## src/rtl/fde_sequencer.sv

```systemverilog
// fde_sequencer
//   Multi-cycle fetch/decode/execute/writeback control sequencer. A registered
//   FSM walks each instruction through FETCH -> DECODE -> EXEC -> (MEM) -> WB
//   and drives the register file, ALU, memory and PC control lines. Memory
//   accesses use a req/ack handshake. The request is held until ack arrives.
//
//   Optional feature macro: CTRL_MEM_TIMEOUT_EN
//     When defined, a wait counter tracks cycles spent waiting for mem_ack.
//     After MEM_TIMEOUT wait cycles the sequencer parks in a sticky FAULT
//     state that only reset can leave. When undefined, there is no FAULT
//     state and fault is tied low.
//
// Ports
//   clk         rising-edge clock
//   reset       asynchronous, active-low reset
//   en          run enable; low freezes state and forces all strobes to 0
//   op          opcode from the instruction register (sampled in DECODE)
//   immed_in    immediate-operand flag from the instruction
//   flag_z      zero flag
//   flag_n      negative flag
//   mem_ack     memory transaction complete
//   mem_req     memory transaction request
//   mem_sel     memory address source: 0 = PC, 1 = ALU result
//   read_write  1 = read, 0 = write
//   ir_load     strobe that loads the instruction register
//   w_en        register-file write strobe
//   alu_func    ALU operation (latched opcode, zero-extended)
//   immed_sel   registered copy of immed_in
//   flag_en     flag-update strobe
//   pc_inc      PC <= PC + 1 strobe
//   pc_load     PC <= branch target strobe
//   retire      instruction-complete strobe
//   illegal_op  illegal-opcode strobe (raised in DECODE)
//   state       current state encoding
//   fault       sticky memory-timeout fault
module fde_sequencer #(
  parameter int OP_W        = 4,
  parameter int ALU_W       = 4,
  parameter int MEM_TIMEOUT = 15
) (
  input  logic             clk,
  input  logic             reset,
  input  logic             en,
  input  logic [OP_W-1:0]  op,
  input  logic             immed_in,
  input  logic             flag_z,
  input  logic             flag_n,
  input  logic             mem_ack,
  output logic             mem_req,
  output logic             mem_sel,
  output logic             read_write,
  output logic             ir_load,
  output logic             w_en,
  output logic [ALU_W-1:0] alu_func,
  output logic             immed_sel,
  output logic             flag_en,
  output logic             pc_inc,
  output logic             pc_load,
  output logic             retire,
  output logic             illegal_op,
  output logic [2:0]       state,
  output logic             fault
);

  typedef enum logic [2:0] {
    S_FETCH  = 3'd0,
    S_DECODE = 3'd1,
    S_EXEC   = 3'd2,
    S_MEM    = 3'd3,
    S_WB     = 3'd4,
    S_FAULT  = 3'd5
  } state_t;

  localparam logic [3:0] OP_JMP = 4'h0;
  localparam logic [3:0] OP_LD  = 4'h5;
  localparam logic [3:0] OP_ST  = 4'h6;
  localparam logic [3:0] OP_BNE = 4'hD;
  localparam logic [3:0] OP_BLT = 4'hE;
  localparam logic [3:0] OP_BE  = 4'hF;

  state_t     cur_state;
  state_t     nxt_state;

  // started holds outputs low after reset release until the first enabled
  // clock, so every output reads 0 while reset is asserted and mem_req only
  // rises one clock after release.
  logic       started;
  logic       active;
  logic       req_phase;
  logic       ack_pending;
  logic       ack_eff;

  logic [3:0] code_q;
  logic       illegal_q;
  logic       immed_q;
  logic       taken_q;

  logic       op_illegal;
  logic       op_taken;
  logic       code_flags;
  logic       code_writes;
  logic       code_mem;

  assign active    = started & en;
  assign req_phase = started & ((cur_state == S_FETCH) | (cur_state == S_MEM));
  assign ack_eff   = mem_ack | ack_pending;

  // Opcodes wider than 4 bits are illegal whenever any upper bit is set.
  generate
    if (OP_W > 4) begin : g_wide_op
      assign op_illegal = |op[OP_W-1:4];
    end else begin : g_narrow_op
      assign op_illegal = 1'b0;
    end
  endgenerate

  // Branch condition, evaluated against the flags present during DECODE.
  always_comb begin
    op_taken = 1'b0;
    case (op[3:0])
      OP_JMP:  op_taken = 1'b1;
      OP_BNE:  op_taken = !flag_z;
      OP_BLT:  op_taken = flag_n;
      OP_BE:   op_taken = flag_z;
      default: op_taken = 1'b0;
    endcase
    if (op_illegal) op_taken = 1'b0;
  end

  // Class decode of the latched opcode. An illegal opcode behaves as a NOP.
  assign code_flags  = !illegal_q &&
                       (((code_q >= 4'h1) && (code_q <= 4'h4)) ||
                        ((code_q >= 4'h8) && (code_q <= 4'hC)));
  assign code_writes = !illegal_q &&
                       (((code_q >= 4'h1) && (code_q <= 4'h5)) ||
                        ((code_q >= 4'h7) && (code_q <= 4'hC)));
  assign code_mem    = !illegal_q && ((code_q == OP_LD) || (code_q == OP_ST));

`ifdef CTRL_MEM_TIMEOUT_EN
  localparam int CNT_W = $clog2(MEM_TIMEOUT + 1);

  logic [CNT_W-1:0] wait_cnt;
  logic             timeout_hit;

  assign timeout_hit = (wait_cnt == CNT_W'(MEM_TIMEOUT - 1));

  // Wait counter: cleared whenever the FSM changes state (so on every entry
  // to FETCH or MEM), counts enabled cycles spent waiting for an ack.
  always_ff @(posedge clk or negedge reset) begin
    if (!reset) begin
      wait_cnt <= '0;
    end else if (active) begin
      if (nxt_state != cur_state) begin
        wait_cnt <= '0;
      end else if (req_phase && !ack_eff) begin
        wait_cnt <= wait_cnt + 1'b1;
      end
    end
  end

  assign fault = (cur_state == S_FAULT);
`else
  logic unused_timeout;
  assign unused_timeout = (MEM_TIMEOUT != 0);
  assign fault          = 1'b0;
`endif

  // State register plus the decode-time latches. An ack seen while frozen
  // is parked in ack_pending and consumed on the next enabled cycle.
  always_ff @(posedge clk or negedge reset) begin
    if (!reset) begin
      cur_state   <= S_FETCH;
      started     <= 1'b0;
      ack_pending <= 1'b0;
      code_q      <= 4'h0;
      illegal_q   <= 1'b0;
      immed_q     <= 1'b0;
      taken_q     <= 1'b0;
    end else begin
      if (en) started <= 1'b1;

      if (!en) begin
        if (req_phase && mem_ack) ack_pending <= 1'b1;
      end else begin
        ack_pending <= 1'b0;
      end

      if (active) cur_state <= nxt_state;

      if (active && (cur_state == S_DECODE)) begin
        code_q    <= op[3:0];
        illegal_q <= op_illegal;
        immed_q   <= immed_in;
        taken_q   <= op_taken;
      end
    end
  end

  // Memory interface is a pure function of state and the latched opcode, so
  // it stays stable across a freeze and is never withdrawn mid-request.
  assign mem_req    = req_phase;
  assign mem_sel    = started && (cur_state == S_MEM);
  assign read_write = started && ((cur_state == S_FETCH) ||
                                  ((cur_state == S_MEM) && (code_q == OP_LD)));
  assign immed_sel  = immed_q;
  assign state      = cur_state;

  // Next-state and strobe logic. Strobes only fire on enabled cycles.
  always_comb begin
    nxt_state  = cur_state;
    ir_load    = 1'b0;
    w_en       = 1'b0;
    flag_en    = 1'b0;
    pc_inc     = 1'b0;
    pc_load    = 1'b0;
    retire     = 1'b0;
    illegal_op = 1'b0;
    alu_func   = '0;

    if (started && (cur_state == S_EXEC) && !illegal_q) begin
      alu_func = ALU_W'(code_q);
    end

    if (active) begin
      case (cur_state)
        S_FETCH: begin
          if (ack_eff) begin
            ir_load   = 1'b1;
            nxt_state = S_DECODE;
          end
`ifdef CTRL_MEM_TIMEOUT_EN
          else if (timeout_hit) begin
            nxt_state = S_FAULT;
          end
`endif
        end
        S_DECODE: begin
          illegal_op = op_illegal;
          nxt_state  = S_EXEC;
        end
        S_EXEC: begin
          flag_en   = code_flags;
          nxt_state = code_mem ? S_MEM : S_WB;
        end
        S_MEM: begin
          if (ack_eff) begin
            nxt_state = S_WB;
          end
`ifdef CTRL_MEM_TIMEOUT_EN
          else if (timeout_hit) begin
            nxt_state = S_FAULT;
          end
`endif
        end
        S_WB: begin
          w_en      = code_writes;
          pc_load   = taken_q;
          pc_inc    = !taken_q;
          retire    = 1'b1;
          nxt_state = S_FETCH;
        end
        S_FAULT: begin
          nxt_state = S_FAULT;
        end
        default: begin
          nxt_state = S_FETCH;
        end
      endcase
    end
  end

endmodule

```

## config.mk

```make
export PLATFORM = asap7
export DESIGN_NAME = fde_sequencer
export DESIGN_NICKNAME = d
export VERILOG_FILES = /design/src/rtl/fde_sequencer.sv
export SDC_FILE = /design/constraint.sdc
export NUM_CORES = 1
export LEC_CHECK = 0
export ABC_CLOCK_PERIOD_IN_PS = 500
export BUFFER_PORTS_ARGS = -buffer_cell BUFx4_ASAP7_75t_R
export CAP_MARGIN = 40
export CORE_ASPECT_RATIO = 0.8
export CORE_MARGIN = 1
export CORE_UTILIZATION = 50
export CORNER = WC
export CTS_CLUSTER_DIAMETER = 30
export DETAILED_ROUTE_END_ITERATION = 6
export PLACE_DENSITY = 0.87
export SYNTH_ARGS = -nofsm -noshare
export SYNTH_HDL_FRONTEND = slang
export SYNTH_SLANG_ARGS = --single-unit
```

## constraint.sdc

```tcl
# times in ps, capacitances in fF
create_clock -name clk -period 500 [get_ports clk]
set_clock_uncertainty 15 [all_clocks]
set_input_delay 0 -clock clk [delete_from_list [all_inputs] [get_ports clk]]
set_output_delay 0 -clock clk [all_outputs]
set_load 5 [all_outputs]
```

==> results of run 1 <==
## worst paths after layout
| check | endpoint | depth (start not counted) |
|---|---|---|
| max | taken_q | 5 |
| min | ack_pending | 3 |
| max reg2reg | taken_q | 5 |
| min reg2reg | started | 1 |
| max in group asynchronous | started | 4 |
| min in group asynchronous | code_q[3] | 4 |
## cells by family (layout without fill, tap and decap cells)
group	after synthesis	count (layout)
AO/OA/AOI/OAI	17	17
XOR/XNOR	3	3
buffers and inverters	29	66
flip-flops	11	11
other	2	13
AND/OR/NAND/NOR	40	40
## power groups by stage
stage | sequential, mW | combinational [mW] | clock, mW
after floorplan | 0.0385 | 0.0994 | 0
after global placement | 0.0451 | 0.105 | 0
after detailed placement | 0.0455 | 0.106 | 0
after CTS | 0.0450 | 0.110 | 0.0128
after global routing | 0.0460 | 0.114 | 0.0136
final | 0.0454 | 0.110 | 0.0128
## Yosys cell counts (all sizes together), types with 2 or more instances
cell | n | area share (%)
NAND2 | 4 | 2.7
OR3 | 4 | 2.7
AND2 | 8 | 6.9
INV | 17 | 6.8
OA21 | 4 | 3.2
NOR2 | 5 | 3.4
BUF | 12 | 9.7
AND4 | 7 | 5.6
OR4 | 3 | 2.4
AND3 | 6 | 4.1
XNOR2 | 2 | 2.6
AO21 | 6 | 4.5
OA211 | 3 | 2.7
AOI21 | 2 | 1.8
DFFASRHQN | 11 | 33
## layer usage
layer | vias up | share of wire, % | track usage (%) | wire length, um
M4 | 17 | 11 | 2.83 | 31
M7 | - | 0 | 0 | 0
M1 | 415 | - | - | -
M6 | 0 | 0 | 0 | 0
M3 | 82 | 50 | 13.8 | 135
M5 | 0 | 3.3 | 1.47 | 9
M2 | 580 | 35 | 15.5 | 95
## per-stage QoR
stage | total power [mW] | hold WS [ps] | instance area (um2) | util (%)
floorplan | 0.138 | -43.2 | 13.2 | -
global placement | 0.150 | -7.62 | 15.8 | 65.8
detailed placement | 0.152 | -7.32 | 15.8 | 65.8
CTS | 0.167 | 0.465 | 17.3 | 71.8
global route | 0.173 | 0.314 | 17.3 | 71.8
finish | 0.168 | -0.136 | 17.3 | 71.8
## worst max-delay path, stage by stage, from the launching register on
cell         delay, ps
DFFASRHQNx1        134
INVx3               38
OR5x1               98
NOR2x1              50
AOI22x1             26
BUFx2               35
## cell type report
class,count,share of cell area [%]
clock buffers,4,1.69
inverters,17,4.98
flip-flops and latches,11,24.2
repair buffers,45,23.6
well taps,32,5.41
multi-input cells,60,36.9
tie cells,13,3.29
## state kept, by name, summed over array words and instances (netlist names)
name / count
state: 3
started: 1
immed_sel: 1
taken_q: 1
code_q: 4
ack_pending: 1
==> impl_results.md, run 1 <==
- Antenna Nets Post-Route: 0
- Clk slew on worst S/H paths: about 29 ps
- WHS: -0.136 ps
- TNS Setup: 0 ps
- Crit share post-route: between 80% and 90%
- CP Max Fanout: 10
- Vias in the first global route: 1016
- Leakage: 212 nW
- Via count: 1094
- DR iter-0 viols: 25
- Area share of fa/ha/maj cells after synthesis: 0%
- Hold Path Origin: mem_ack
- Post-route setup slack: 76.6 ps
- Rel. slew slack: 53.2%
- Footprint of the multi-input gates: 6.37 um2
- Cts hold-fix bufs: 16
- Final wirelength: 271 um
- Num CTS Buffers: 3
- Fill count: roughly 120
- PortBufs: 27
- Failing checks: hold timing
- Part of the power in registers: 27.0%
- Nets: 162
- DP Cell Count: 162
- Seq cells post-synth: 11
- Largest net degree at the start of global routing: 12
- Crit Path Class: register to register
- Diodes inserted: 0
- Tot GR Track Use: 6.88%
- Layout cell share with drive strength beyond 1: 49.3%
- Seq/Total Area, Yosys: 32.8%
- Layout area overhead: 35.6%
- Initial Utilization: 53.0%
- Cells after Synth: around 100
- DRT Pass-1 Iters: 3
- Pwr dens: 9750 mW/mm2
- Worst setup path startpoint: state[2]
- Die Area: 49.8 um2
- R2R Path Start: state[2]
- Combinational share of power: between 60% and 70%
- CP Capture Type: register
- Ys flop type: DFFASRHQNx1
- Overflow after GRT: 0
- Final Instance Count excl. Fillers: around 180
- Max-Cap Viols: 0
- Type of the most critical hold path: primary input to register
- Sequential Area: 4.17 um2
- Final hold viol count: 1
- Most common cell after layout, fill and taps aside: BUFx4
- CTS resizes: 0
- Crit path DAT: 440 ps
- Setup crit start kind: register
- Post-synthesis cell type count: 32
- Global-route wire length before repair: about 450 um
- Ys Warns: 1
- Most frequent cells in the layout: BUFx4 (27), BUFx2 (22), INVx1 (14)
- Via/cell ratio: around 6
- Clk Latency, worst-skew pair: around 60 ps
- Top-Level Pins: 30
- Largest family of logic cells by synthesized area: simple AND/OR/NAND/NOR gates
- # setup viols final: 0
- R2r setup slk: 77 ps
- Root buffer cell: BUFx2
- Switching Fraction: 44.6%
- Post-synthesis cell area: 12.7 um2
- DR WL/cell: roughly 1.5 um
- Core area: 24.0 um2
- Die Wd: between 7 and 8 um
- Residual DRC: 0
- CTS H-tree lvls: 1
- Peak supply drop: 4.88 mV
- Post-synth ARST share: 100%
- Status: finished with violations
- Max clock buf depth: 2
- F_max: 2.36 GHz
- Gp weighted congestion: 0.465
- Die Ht: 6.51 um
- NetSw: 75.1 uW
- Site Rows: 16
- Dpl hpwl: 201 um
- Clk pwr share: 7.6%
- CTS tree: built
- RSZ-0062 raised after global routing: false
- Fin crit period: 423 ps
- Worst slack at placement: just over 90 ps
- Num Clock Sinks: 11
- Syn Area/Cell: 0.125 um2
- Total setup buffers inserted after CTS: 0
- Compound-cell area share of the yosys netlist: 14.3%
- Post-synthesis simple-gate area fraction: roughly a third
- XOR/XNOR Fraction of Synth Area: 3.89%
- Worst path required time: about 520 ps
- Internal Power: 93.0 uW
- Final-report max-slew violation count: 0
- Worst-Margin Slew: 150 ps
Power figures use the tool's default switching activity.
==> run 2, diff against run 1 <==
Settings changed: ABC_AREA set to 1, ABC_CLOCK_PERIOD_IN_PS 500 to 445, PLACE_DENSITY 0.87 to 0.86.
Clock period 500 ps to 445 ps, I/O delays scaled along.
==> impl_results.md, run 2 <==
- Largest Register: code_q
- Site Rows: 17 (+1)
- Post-synth ARST share: 100% (unchanged)
- Max-Cap Viols: 0 (unchanged)
- Global-route wire length before repair: 435 um (-2.5%)
- Max incr delay on CP: 142 ps (+8 ps)
- Post-layout total power: 208 uW (+24%)
- Crit share post-route: 97.3%
- Post-synthesis cell type count: 26 (-19%)
- Largest net degree at the start of global routing: 12 (unchanged)
- Tot GR Track Use: 6.56% (-0.31 points)
- Crit path cell chain: NAND2x1 > AO21x1 > INVx3 > OA21x2 > BUFx4
- Clk Latency, worst-skew pair: 59 ps (about the same)
- Syn Area/Cell: 0.125 um2 (about the same)
- CP Max Fanout: 6 (-4)
- Antenna Nets Post-Route: 0 (unchanged)
- Ys flop type: DFFASRHQNx1
- Gp weighted congestion: 0.509 (+9.4%)
- Failing checks: hold timing
- Seq/Total Area, Yosys: 30.4% (-2.4 points)
- DR WL/cell: 1.37 um (-8.3%)
- R2R cell count: 5 (unchanged)
- Final hold viol count: 2 (+1)
- WHS: -0.503 ps (-0.368 ps)
- Worst path required time: 430 ps (-86 ps)
- Vias in the first global route: 1061 (+4.4%)
- Core area: 26.8 um2 (+11%)
- Diodes inserted: 0 (unchanged)
- Slowest cell on crit path: DFFASRHQNx1
- Final-report max-slew violation count: 0 (unchanged)
- F_max: 2.31 GHz
- Cell with the most instances after synthesis: INVx1
- Overflow after GRT: 0 (unchanged)
- Dpl hpwl: 220 um (+9.6%)
- PortBufs: 27 (unchanged)
- Peak supply drop: 4.56 mV (-6.6%)
- Type of the most critical hold path: primary input to asynchronous set/reset pin
- Root buffer cell: BUFx2
- Pwr dens: 11200 mW/mm2 (+15%)
- R2r setup slk: 89 ps (+12 ps)
- DR iter-0 viols: 9 (-64%)
- Fin crit period: 433 ps
- Layout area overhead: 35.5%
- Num CTS Buffers: 3 (unchanged)
- Top cell type's share of synthesized area: 30.4% (-2.4 points)
- Initial Utilization: 51.3% (-1.7 points)
- Die Ht: 6.69 um (+2.7%)
- Residual DRC: 0 (unchanged)
- Seq cells post-synth: 11 (unchanged)
- Ranking of synthesized cells by area: DFFASRHQNx1 (30%), NAND2x1 (7.6%), OAI21x1 (7.6%)
- Crit Reg-Reg Endpoint: code_q[2]
- RSZ-0062 raised after global routing: false
- DRT Pass-1 Iters: 3 (unchanged)
- Buf/Inv on CP: 2 (unchanged)
- Max clock buf depth: 2 (unchanged)
- Rel. slew slack: 60.8% (+7.6 points)
- TNS Setup: 0 ps (unchanged)
- Most common cell after layout, fill and taps aside: BUFx4
- Die Wd: 7.86 um (+2.9%)
- CP Capture Type: primary output
- Via/cell ratio: 5.51 (-8.3%)
- Most frequent cells in the layout: BUFx4 (27), BUFx2 (20), INVx1 (13)
- Post-synthesis cell area: 13.7 um2 (+7.9%)
- Top-Level Pins: 30 (unchanged)
- Cells after Synth: 110 (+7.8%)
- Layout cell share with drive strength beyond 1: 44.2% (-5.2 points)
- Number of flip-flops in the largest register: 4 (unchanged)
- Leakage: 218 nW (+2.7%)
- Crit Path Class: register to primary output
- Cell family with most CP delay: flip-flops
- Setup crit start kind: register
- Crit path DAT: 418 ps (-22 ps)
- # setup viols final: 0 (unchanged)
- R2R Path Start: state[1]
- CTS H-tree lvls: 1 (unchanged)
- Top post-synthesis cells by count: INVx1 (13), NAND2x1 (12), DFFASRHQNx1 (11)
- Clk slew on worst S/H paths: 34 ps (+5 ps)
- Num Clock Sinks: 11 (unchanged)
- Ys Warns: 1 (unchanged)
- Worst-Margin Slew: 125 ps (-24.4 ps)
- Via count: 1086 (-0.73%)
- CTS tree: built
- Final wirelength: 269 um (-0.74%)
- Status: finished with violations
- Area leader, netlist: DFFASRHQNx1
- Die Area: 52.6 um2 (+5.6%)
- Nets: 175 (+8.0%)
run 2: cell types whose count changed in the layout (fill, tap and decap cells not counted), sizes merged, moves of 5 or more:
cell | before | now
NAND2 | 4 | 13
AND4 | 7 | 1
AOI21 | 2 | 7
OAI21 | 0 | 9
run 2: routing by layer:
| layer | vias to the layer above | share of wire, % | track usage, % | wire length (um) |
|---|---|---|---|---|
| M3 | 71 | 48 | 13.5 | 129 |
| M7 | - | 0 | 0 | 0 |
| M4 | 14 | 12 | 2.85 | 32 |
| M2 | 562 | 35 | 13.5 | 95 |
| M6 | 0 | 0 | 0 | 0 |
| M1 | 439 | - | - | - |
| M5 | 0 | 4.5 | 2.25 | 12 |
run 2: area by class of cell:
cell class / count / area (um2)
Fill cell: 155 / 8.16
Multi-Input combinational cell: 70 / 7.36
Sequential cell: 11 / 4.17
Timing Repair Buffer: 45 / 4.10
Inverter: 20 / 1.12
Tap cell: 34 / 0.991
Tie cell: 13 / 0.569
Clock buffer: 4 / 0.292
run 2: through the flow:
step           instance area (um2)  utilization, %  setup slack, ps  std cells  hold WS (ps)
4_1_cts                       18.3            68.4             1.83        194         0.755
3_5_place_dp                  17.0            63.5             72.7        176         -6.99
5_1_grt                       18.6            69.5             4.20        197          1.37
6_report                      18.6            69.5             11.9        197        -0.503
3_3_place_gp                  17.0            63.5             80.2        176         -7.21
2_1_floorplan                 14.2               -              101        121         -43.2
run 2: timing repair:
item	4_1_cts	5_1_grt
setup buffers	0	2
endpoints found under the setup margin	0	2
hold buffers	14	1
endpoints found under the hold margin	19	1
gates resized for setup	0	2
run 2: worst max-delay path by stage:
stage                     startpoint         end  slack [ps]  depth (start not counted)
final                       state[2]  read_write          12                          5
after floorplan             state[0]   code_q[0]         101                          7
after CTS                   state[0]  read_write           2                          7
after detailed placement    state[1]  read_write          73                          6
after global placement      state[0]  read_write          80                          7
after global routing        state[2]  read_write           4                          5
run 2: logic make-up after synthesis:
logic type	count (synthesis)	share of synthesized area, %
buf+inv	27	15.8
simple gates	43	31.4
flops	11	30.4
other cells	2	0.637
compound gates	27	21.8
run 2: worst reg2reg max path: cells and delay by family, from the launching register on:
family | cells | stage delay (ps)
AOI/OAI and AO/OA | 1 | 50
buffers and inverters | 2 | 80
DFF | 1 | 89
and+or+nand+nor | 2 | 94
run 2: report_power, final:
group / internal (mW) / switching (mW) / total, mW
registers: 0.0357 / 0.0120 / 0.0477
clock network: 0.00708 / 0.00772 / 0.0148
logic: 0.0614 / 0.0841 / 0.146
total: 0.104 / 0.104 / 0.208
==> run 3, diff against run 2 <==
Settings changed: ABC_CLOCK_PERIOD_IN_PS 445 to 430, TNS_END_PERCENT set to 100.
Clock period 445 ps to 430 ps, I/O delays scaled along.
==> impl_results.md, run 3 (synthesis gave the netlist of run 2 again) <==
- Num CTS Buffers: 3 (unchanged)
- CP Max Fanout: 5 (-1)
- Crit share post-route: 97.6%
- Max-Cap Viols: 0 (unchanged)
- Largest net degree at the start of global routing: 12 (unchanged)
- Wl on M2: 90 um (-5.3%)
- Final wirelength: 268 um (-0.37%)
- Site Rows: 17 (unchanged)
- Worst path required time: 415 ps (-15 ps)
- Die Area: 52.6 um2 (unchanged)
- # setup viols final: 0 (unchanged)
- Initial Utilization: 51.3% (unchanged)
- Antenna Nets Post-Route: 0 (unchanged)
- Fin crit period: 420 ps
- Die Ht: 6.69 um (unchanged)
- Top routing layer used: M5
- Pwr dens: 11600 mW/mm2 (+3.8%)
- Slowest cell on crit path: DFFASRHQNx1
- Area of placed instances: 17.0 um2 (unchanged)
- Rel. slew slack: 70.2% (+9.4 points)
- Overflow after GRT: 0 (unchanged)
- Most frequent cells in the layout: BUFx4 (27), BUFx2 (19), INVx1 (13)
- Crit path cell chain: BUFx3 > NOR2x2 > NAND2x1 > AO21x1 > INVx3 > OA21x2 > BUFx4
- CTS tree: built
- TNS Setup: 0 ps (unchanged)
- Gp weighted congestion: 0.504 (-0.94%)
- DRT Pass-1 Iters: 2 (-1)
- DR iter-0 viols: 4 (-5)
- Vias in the first global route: 1050 (-1.0%)
- R2r setup slk: 90 ps (+2 ps)
- DP Cell Count: 176 (unchanged)
- Residual DRC: 0 (unchanged)
- M3 wire length: 131 um (+1.6%)
- Post-route setup slack: 10.5 ps (-1.44 ps)
- Max incr delay on CP: 84 ps (-58 ps)
- DR WL/cell: 1.36 um (-0.37%)
- Most common cell after layout, fill and taps aside: BUFx4
- Diodes inserted: 0 (unchanged)
- Number of flip-flops in the largest register: 4 (unchanged)
- Root buffer cell: BUFx2
- Dpl hpwl: 220 um (about the same)
- Clk slew on worst S/H paths: 33 ps (about the same)
- Via count: 1094 (+0.74%)
- Setup crit start kind: register
- Nets: 175 (unchanged)
- Final Instance Count excl. Fillers: 197 (unchanged)
- Worst slack at placement: 56.3 ps (-16.4 ps)
- WHS: 3.07 ps (+3.58 ps)
- CP Capture Type: primary output
- Layout cell share with drive strength beyond 1: 44.2% (unchanged)
- Buf/Inv on CP: 3 (+1)
- Leakage: 222 nW (+1.8%)
- Global-route wire length before repair: 438 um (+0.69%)
- Tot GR Track Use: 6.68% (+0.12 points)
- Worst setup path startpoint: state[0]
- Type of the most critical hold path: primary input to asynchronous set/reset pin
- Max clock buf depth: 2 (unchanged)
- Final hold viol count: 0 (-2)
- Final-report max-slew violation count: 0 (unchanged)
- M4 wire length: 34 um (+6.3%)
- F_max: 2.38 GHz
- RSZ-0062 raised after global routing: false
- Worst-Margin Slew: 95.5 ps (-30.0 ps)
- Core area: 26.8 um2 (unchanged)
- R2R cell count: 6 (+1)
- R2R Path Start: state[0]
- Crit Path Class: register to primary output
- Status: complete, no violations
- Num Clock Sinks: 11 (unchanged)
- Crit path DAT: 405 ps (-14 ps)
- Crit Reg-Reg Endpoint: code_q[0]
- Clk Latency, worst-skew pair: 58 ps (about the same)
- Fin area: 18.7 um2 (+0.71%)
- CTS H-tree lvls: 1 (unchanged)
- Layout area overhead: 36.4%
- Largest Register: code_q
- PortBufs: 27 (unchanged)
- Via/cell ratio: 5.55 (+0.74%)
- Cell family with most CP delay: buffers and inverters
- Peak supply drop: 5.53 mV (+21%)
- Die Wd: 7.86 um (unchanged)
- Top-Level Pins: 30 (unchanged)
## run 3: metrics by stage
stage | utilization [%] | power (mW)
after floorplan | - | 0.174
after global placement | 63.5 | 0.193
after detailed placement | 63.5 | 0.196
after CTS | 69.2 | 0.216
after global routing | 70.0 | 0.225
final | 70.0 | 0.218
## run 3: worst reg2reg max path, stage by stage (launching register included)
cell         delay, ps
DFFASRHQNx1         88
BUFx3               52
INVx11              18
AND3x4              43
NAND2x2             34
NAND2x1             27
OA21x2              37
## run 3: worst max-delay path by stage
stage	slack (ps)	endpoint	cells past startpoint
2_1_floorplan	86	code_q[0]	7
3_3_place_gp	65	read_write	7
3_5_place_dp	56	read_write	6
4_1_cts	2	read_write	5
5_1_grt	3	read_write	7
6_report	10	read_write	7
## run 3: layer usage
layer / up-vias / global-route usage (%)
M3: 67 / 14.1
M7: - / 0
M1: 439 / -
M5: 0 / 1.81
M4: 16 / 3.01
M2: 572 / 13.6
M6: 0 / 0
## run 3: cell type report
type | count | area [um2]
Sequential cell | 11 | 4.17
Multi-Input combinational cell | 70 | 7.36
Inverter | 20 | 1.12
Clock buffer | 4 | 0.292
Tie cell | 13 | 0.569
Timing Repair Buffer | 45 | 4.23
Fill cell | 155 | 8.03
Tap cell | 34 | 0.991
## run 3: power by group
| part | internal, mW | switching [mW] | leakage [nW] | total, mW |
|---|---|---|---|---|
| combinational | 0.0658 | 0.0896 | 191 | 0.156 |
| clock | 0.00732 | 0.00775 | 3.77 | 0.0151 |
| sequential | 0.0370 | 0.0101 | 27.2 | 0.0471 |
## run 3: repair_timing
| action | CTS | global route |
|---|---|---|
| hold endpoints to repair | 19 | 0 |
| endpoints found under the setup margin | 1 | 2 |
| gates resized for setup | 1 | 1 |
| hold buffers | 15 | 0 |
| setup buffers | 1 | 1 |
